$ cat config.mk
export PLATFORM = asap7
export DESIGN_NAME = p_bank_ctrl
export DESIGN_NICKNAME = d
export VERILOG_FILES = /design/src/rtl/p_bank_ctrl.sv
export SDC_FILE = /design/constraint.sdc
export NUM_CORES = 1
export LEC_CHECK = 0
export BUFFER_PORTS_ARGS = -buffer_cell BUFx2_ASAP7_75t_R
export CORE_ASPECT_RATIO = 0.5
export CORE_UTILIZATION = 40
export CORNER = BC
export DETAILED_ROUTE_END_ITERATION = 10
export GPL_TIMING_DRIVEN = 0
export PLACE_DENSITY = 0.73
export SYNTH_ARGS = -nofsm -noshare
export SYNTH_HDL_FRONTEND = slang
export SYNTH_SLANG_ARGS = --single-unit
export TNS_END_PERCENT = 1
$ cat constraint.sdc
# times in ps, capacitances in fF
create_clock -name clk -period 470 [get_ports clk]
set_input_delay 23.5 -clock clk [delete_from_list [all_inputs] [get_ports clk]]
set_output_delay 23.5 -clock clk [all_outputs]
set_load 3 [all_outputs]
$ cat src/rtl/p_bank_ctrl.sv
// p_bank_ctrl: sequences a W-bit P latch bank for two round-robin requesters.
module p_bank_ctrl #(
  parameter int W = 8,
  parameter int SETTLE = 2
) (
  input  logic         clk,
  input  logic         rst,
  input  logic         req0_valid,
  output logic         req0_ready,
  input  logic [1:0]   req0_op,
  input  logic [W-1:0] req0_data,
  input  logic         req1_valid,
  output logic         req1_ready,
  input  logic [1:0]   req1_op,
  input  logic [W-1:0] req1_data,
  output logic         rsp_valid,
  input  logic         rsp_ready,
  output logic         rsp_id,
  output logic [W-1:0] rsp_data,
  output logic         busy,
  output logic         p_rst,
  output logic         p_en,
  output logic [W-1:0] p_in,
  output logic [W-1:0] p_fb,
  input  logic [W-1:0] p_out
);
  typedef enum logic [2:0] {IDLE, CAPT, SETUP, PULSE, HOLD, RESP} state_t;
  localparam int CW = $clog2(SETTLE + 1);
  localparam logic [1:0] OP_CLR = 2'b00, OP_MIX = 2'b10, OP_RD = 2'b11;
  state_t state_q, state_d;
  logic [CW-1:0] cnt_q, cnt_d;
  logic [1:0] op_q, op_d;
  logic [W-1:0] data_q, data_d, fb_q, fb_d, rsp_q, rsp_d, p_in_q, p_in_d, p_fb_q, p_fb_d;
  logic id_q, id_d, last_q, last_d, p_en_q, p_en_d, p_rst_q, p_rst_d;
  logic g0, g1, acc, cnt_last, drive;
  assign g0 = req0_valid & (~req1_valid | last_q);
  assign g1 = req1_valid & (~req0_valid | ~last_q);
  assign req0_ready = (state_q == IDLE) & g0 & ~rst;
  assign req1_ready = (state_q == IDLE) & g1 & ~rst;
  assign acc = req0_ready | req1_ready;
  assign cnt_last = cnt_q == CW'(SETTLE - 1);
  assign rsp_valid = state_q == RESP;
  assign busy = state_q != IDLE;
  assign rsp_id = id_q;
  assign rsp_data = rsp_q;
  assign p_rst = p_rst_q;
  assign p_en = p_en_q;
  assign p_in = p_in_q;
  assign p_fb = p_fb_q;
  always_comb begin
    state_d = state_q;
    cnt_d = cnt_q + 1'b1;
    op_d = op_q;
    data_d = data_q;
    id_d = id_q;
    last_d = last_q;
    fb_d = fb_q;
    rsp_d = rsp_q;
    case (state_q)
      IDLE: if (acc) begin
        op_d = req1_ready ? req1_op : req0_op;
        data_d = req1_ready ? req1_data : req0_data;
        id_d = req1_ready;
        last_d = req1_ready;
        cnt_d = '0;
        state_d = op_d == OP_MIX ? CAPT : op_d == OP_RD ? HOLD : SETUP;
      end
      CAPT: if (cnt_last) begin
        fb_d = p_out;
        cnt_d = '0;
        state_d = SETUP;
      end
      SETUP: if (cnt_last) begin
        cnt_d = '0;
        state_d = PULSE;
      end
      PULSE: begin
        cnt_d = '0;
        state_d = HOLD;
      end
      HOLD: if (cnt_last) begin
        rsp_d = p_out;
        state_d = RESP;
      end
      RESP: if (rsp_ready) state_d = IDLE;
      default: state_d = IDLE;
    endcase
    // Bank pins are computed from the next state so they are registered yet phase-aligned.
    drive = state_d == SETUP || state_d == PULSE;
    p_in_d = drive && op_d != OP_CLR ? data_d : '0;
    p_fb_d = drive && op_d == OP_MIX ? fb_d : '0;
    p_en_d = state_d == PULSE && op_d != OP_CLR;
    p_rst_d = state_d == PULSE && op_d == OP_CLR;
  end
  always_ff @(posedge clk) begin
    if (rst) begin
      state_q <= IDLE;
      cnt_q <= '0;
      op_q <= '0;
      data_q <= '0;
      id_q <= 1'b0;
      last_q <= 1'b1;
      fb_q <= '0;
      rsp_q <= '0;
      p_rst_q <= 1'b1;
      p_en_q <= 1'b0;
      p_in_q <= '0;
      p_fb_q <= '0;
    end else begin
      state_q <= state_d;
      cnt_q <= cnt_d;
      op_q <= op_d;
      data_q <= data_d;
      id_q <= id_d;
      last_q <= last_d;
      fb_q <= fb_d;
      rsp_q <= rsp_d;
      p_rst_q <= p_rst_d;
      p_en_q <= p_en_d;
      p_in_q <= p_in_d;
      p_fb_q <= p_fb_d;
    end
  end
endmodule

Yosys cells after proc, flatten, opt, wreduce, memory -nomap -nowiden
Cells that the tools add are included.

storage, ports and cells
  bits in registers = 51
  bits in latches = 0
  RAM bits = 0
  ROM bits = 0
  logic and storage cells = 72
  memories kept = 0

cells by class
  $add $sub $neg = 1
  multiply operators = 0
  divide/modulo/power cells = 0
  $lt $le $gt $ge = 0
  eq/ne operators = 11
  shift operators = 0
  muxes and demuxes = 19
  bitwise gates (word level) = 15
  reduce and logical (&&, ||, !) cells = 14

operators with widths
  kind                                                              count
  8-bit two-way mux                                                 5
  3-bit two-way mux                                                 7
  3-bit one-hot mux with 6 select lines                             1
  3-bit by 2-bit == test with 1-bit output (second input constant)  4
  2-bit two-way mux                                                 5
  1-bit bitwise AND                                                 6
  2-bit == test (second input constant)                             3
  3-bit == test (second input constant)                             2
  1-bit NOT                                                         6
  2-bit one-hot mux with 3 select lines                             1
  2-bit OR reduction                                                3
  1-bit logical AND                                                 4
  2-bit AND reduction                                               2
  3-bit by 1-bit == test with 1-bit output (second input constant)  1
  3-bit zero test                                                   1
  1-bit OR                                                          3
  3-bit nonzero test                                                1
  2-bit by 1-bit adder with 2-bit output (second input constant)    1
  2-bit by 1-bit == test with 1-bit output (second input constant)  1
  2-bit zero test                                                   1
  2-bit nonzero test                                                1
  1-bit logical OR                                                  1

Logic depth before layout (Yosys ltp)
  depth in word-level cells = 16
  depth in mapped cells = 9
  mapped depth without buffers = 5

Worst setup path before layout
Ideal clock, no wire load.

  kind = reg2reg
  start point = reg state_q[2]
  end point = reg p_fb_q[5], in the netlist p_fb[5]
  library setup time = 15.2 ps
  data arrival time = 183.8 ps
  data required time = 454.8 ps
  path slack = 271.0 ps
  stages on the path, launching flop included = 10
  buffers on the path = 4
  period minus slack after synthesis = 199.0 ps
  path through = DFFHQNx1 BUFx6f INVx5 OR5x1 BUFx6f BUFx12f NAND2x1 OA211x2 BUFx6f AND3x2

on the way
  word-level cells in the longest chain between the ends = 14
  elaborated cells between the ends (all ways) = 32
  classes of those cells = 10 x eq/ne; 12 x mux; 6 x bitwise; 4 x reduce/logical

ends and longest elaborated chain
  element                                   line        source
  from (decl)                               30          state_t state_q, state_d;
  from (signal assigned)                    110         state_q <= state_d;
  3-bit zero test                           38, 39, 59
  1-bit bitwise AND (2 in a row)            39          assign req1_ready = (state_q == IDLE) & g1 & ~rst;
  2-bit two-way mux                         61          op_d = req1_ready ? req1_op : req0_op;
  2-bit == test                             66          state_d = op_d == OP_MIX ? CAPT : op_d == OP_RD ? HOLD : SETUP;
  3-bit two-way mux (2 in a row)            66
  3-bit two-way mux                         60          IDLE: if (acc) begin
  3-bit one-hot mux with 6 select lines     59          case (state_q)
  3-bit by 2-bit == test with 1-bit output  89          drive = state_d == SETUP || state_d == PULSE;
  1-bit logical OR                          89
  1-bit logical AND                         91          p_fb_d = drive && op_d == OP_MIX ? fb_d : '0;
  1-bit NOT (no source line)                n/a
  2-bit OR reduction (no source line)       n/a
  to (signal assigned)                      121         p_fb_q <= p_fb_d;
  to (decl)                                 33          logic [W-1:0] data_q, data_d, fb_q, fb_d, rsp_q, rsp_d, p_in_q, p_in_d, p_fb_q, p_fb_d;

Several ways; a longest one is shown, not always the timed one.
A chain may end at the register's enable or synchronous reset.

Final worst setup path
  start point = reg state_q[2]
  end point = out req1_ready

on the way
  word-level cells in the longest chain between the ends = 3

ends and longest elaborated chain
  element                         line  source
  3-bit zero test                 39
  1-bit bitwise AND (2 in a row)  39
  to (decl)                       13    output logic req1_ready,

Every way passes these cells.

==> results.md <==
* Status: finished clean
* CTS tree: built
* Most frequent cells in the layout: BUFx2, DFFHQNx1, INVx1
* Vias in the first global route at approximately 2400
* Worst-path fanout max at 10
* Area delta synth->final at 21.7%
* Sink Count at 51
* Worst-Margin Slew at between 80 and 90 ps
* Post-layout minimum cycle time at 234 ps
* Clock Power Share at 26.4%
* Die area at 129 sq um
* R2r setup slk at between 200 and 300 ps
* Slew margin rel. at 74.5%
* Netlist cell types at 30
* Int Pwr at about 270 uW
* Fin Hold WS at 3.28 ps
* Nets at 370
* TNS Setup at 0 ps
* Post-DP HPWL at 514 um
* Slew Limit Fails at 0
* Startpoint types: flop
* Avg Cell Area, Syn at 0.131 sq um
* Setup Crit Path Kind: flop to output pin
* Worst-path clk slew at 23 ps
* GPL Wtd Cong at 0.542
* Initial DRC count at 38
* Main synth FF type: DFFHQNx1
* Syn. warnings at 1
* WL final at ~670 um
* Max-cap violations at 0
* Mapped Cells at 260
* Sequential power share at between 40% and 50%
* Critical Path Sink Type: output pin
* I/O Buffers at 62
* GRT Resource Usage Total at 6.52%
* Core Region at around 80 sq um
* Post-synth top area share at 43.6%
* Final Hold Viols at 0
* DP Cell Count at 368
* Via density at 6.52
* Die X at 15.1 um
* Sequential share of the synthesized area at 43.6%
* Die H at 8.53 um
* Total grt overflow at 0
* Skew-Pair Late Insertion Delay at ~44 ps
* Async S/R FF share, synth at 0%
* Syn Nets at 293
* Antenna fix cells at 0
* Multi-input combinational cell area at between 10 and 15 sq um
* Critical Path RT at 447 ps
* Post-route cell area at roughly 42 sq um
* First-pass GRT wire length at approximately 1.1 mm
* Crit path DAT at 211 ps
* Clock Skew at 2.85 ps
* Ranking of synthesized cells by area: DFFHQNx1, OA211x2, AND3x1
* Post-CTS Resized at 0
* Post-synthesis register bit count at 51
* Rows at 23
* Final cell count without fillers at 384
* Drt drc at 0
* RSZ-0062 raised after global routing: false
* Routed wire per std cell at around 1.7 um
* Final period util at 49.9%
* Initial Util at 42.3%
* Combinational share of power at 25.9%
* Top cell type by total area after synthesis: DFFHQNx1
* Clk root buf: BUFx4
* Placed Area at 40.0 sq um
* Share of post-route cells with drive strength above 1 at 44.7%
* CTS buffer count at 5
* H-tree Lvls at 2
* Antenna viol nets, final at 0
* Largest net degree at the start of global routing at 18
* Net Sw Frac at 30.8%
* Clk buf depth at 2
* VDD IR max at 3.04 mV
* Sequential Area at 14.9 sq um
* Num ports at 64
* Hold Crit Class: primary input to flop
* Mapped cell area at 34.1 sq um
* DR vias at 2504
* Final Setup Violations at 0
* Cell Pwr Density at 9390 nW/um^2
* Design Power at 390 uW
* F_max at about 4.3 GHz
* Drt pass-1 iters at 3
* FILL cells at 410
* Leakage at 25.9 nW
* Switch Pwr at approximately 120 uW
* Commonest non-fill, non-tap cell in the layout: BUFx2
what timing repair did:
| action | CTS | global route |
|---|---|---|
| hold buffers | 8 | 0 |
| setup buffers | 0 | 0 |
| hold endpoints to repair | 8 | 0 |
per-layer routing:
layer	wire (um)	vias up	global-route usage, %	share of wire (%)
M5	35	0	2.74	5.3
M1	-	1024	-	-
M7	0	-	0	0
M3	314	131	13.6	47
M2	259	1305	12.9	39
M4	55	44	2.57	8.3
M6	0	0	0	0
power groups by stage:
stage	clock, mW	combinational [mW]	sequential [mW]
CTS	0.104	0.101	0.186
global route	0.108	0.105	0.187
detailed placement	0	0.0993	0.193
finish	0.103	0.101	0.186
floorplan	0	0.0795	0.192
global placement	0	0.0982	0.193
state kept, by name (all words and copies together) (netlist names), 2 cells and up:
name and cells:
cnt_q 2, data_q 8, fb_q 8, op_q 2
p_fb 8, p_in 8, rsp_data 8, state_q 3
through the flow:
step                util (%)  setup WS [ps]
floorplan                  -            271
global placement        49.5            266
detailed placement      49.5            265
CTS                     51.4            235
global route            51.4            228
finish                  51.4            236
logic make-up (layout without fill, tap and decap cells):
logic type,count (synthesis),after routing,share of synthesized area (%)
compound gates,66,66,24.4
xor+xnor,1,1,0.470
buf+inv,76,154,13.9
flops,51,51,43.6
simple gates,66,66,17.7
synthesized netlist by cell type (4+ instances only):
master and number:
BUFx6f 5, NOR2x1 4, NAND2x1 18, AOI22x1 8
OA211x2 21, AND2x2 6, BUFx2 21, INVx1 47
AO221x1 10, AND3x1 25, OA21x2 9, DFFHQNx1 51
OAI22x1 8
critical path, cell delays in order, from the launching register on:
cell and delay (ps):
DFFHQNx1 40, BUFx6f 19, NAND3x1 22, NOR2x2 16, BUFx2 27, AND2x2 22, BUFx2 17
cell type report:
class	instances	area share (%)
multi-input cells	133	35.0
well taps	46	3.23
clock buffers	6	1.79
repair buffers	70	12.3
clock inverters	2	0.561
plain buffers	27	6.07
inverters	49	5.33
flip-flops and latches	51	35.8
final timing paths:
path                                  from  cells past startpoint          to
worst max-delay path            state_q[2]                      6  req1_ready
worst min-delay path                   rst                      3   data_q[1]
worst max register to register  state_q[2]                      9     p_fb[6]
worst min register to register     op_q[0]                      1     op_q[0]
No activity file was read; power rests on OpenSTA's default activity.
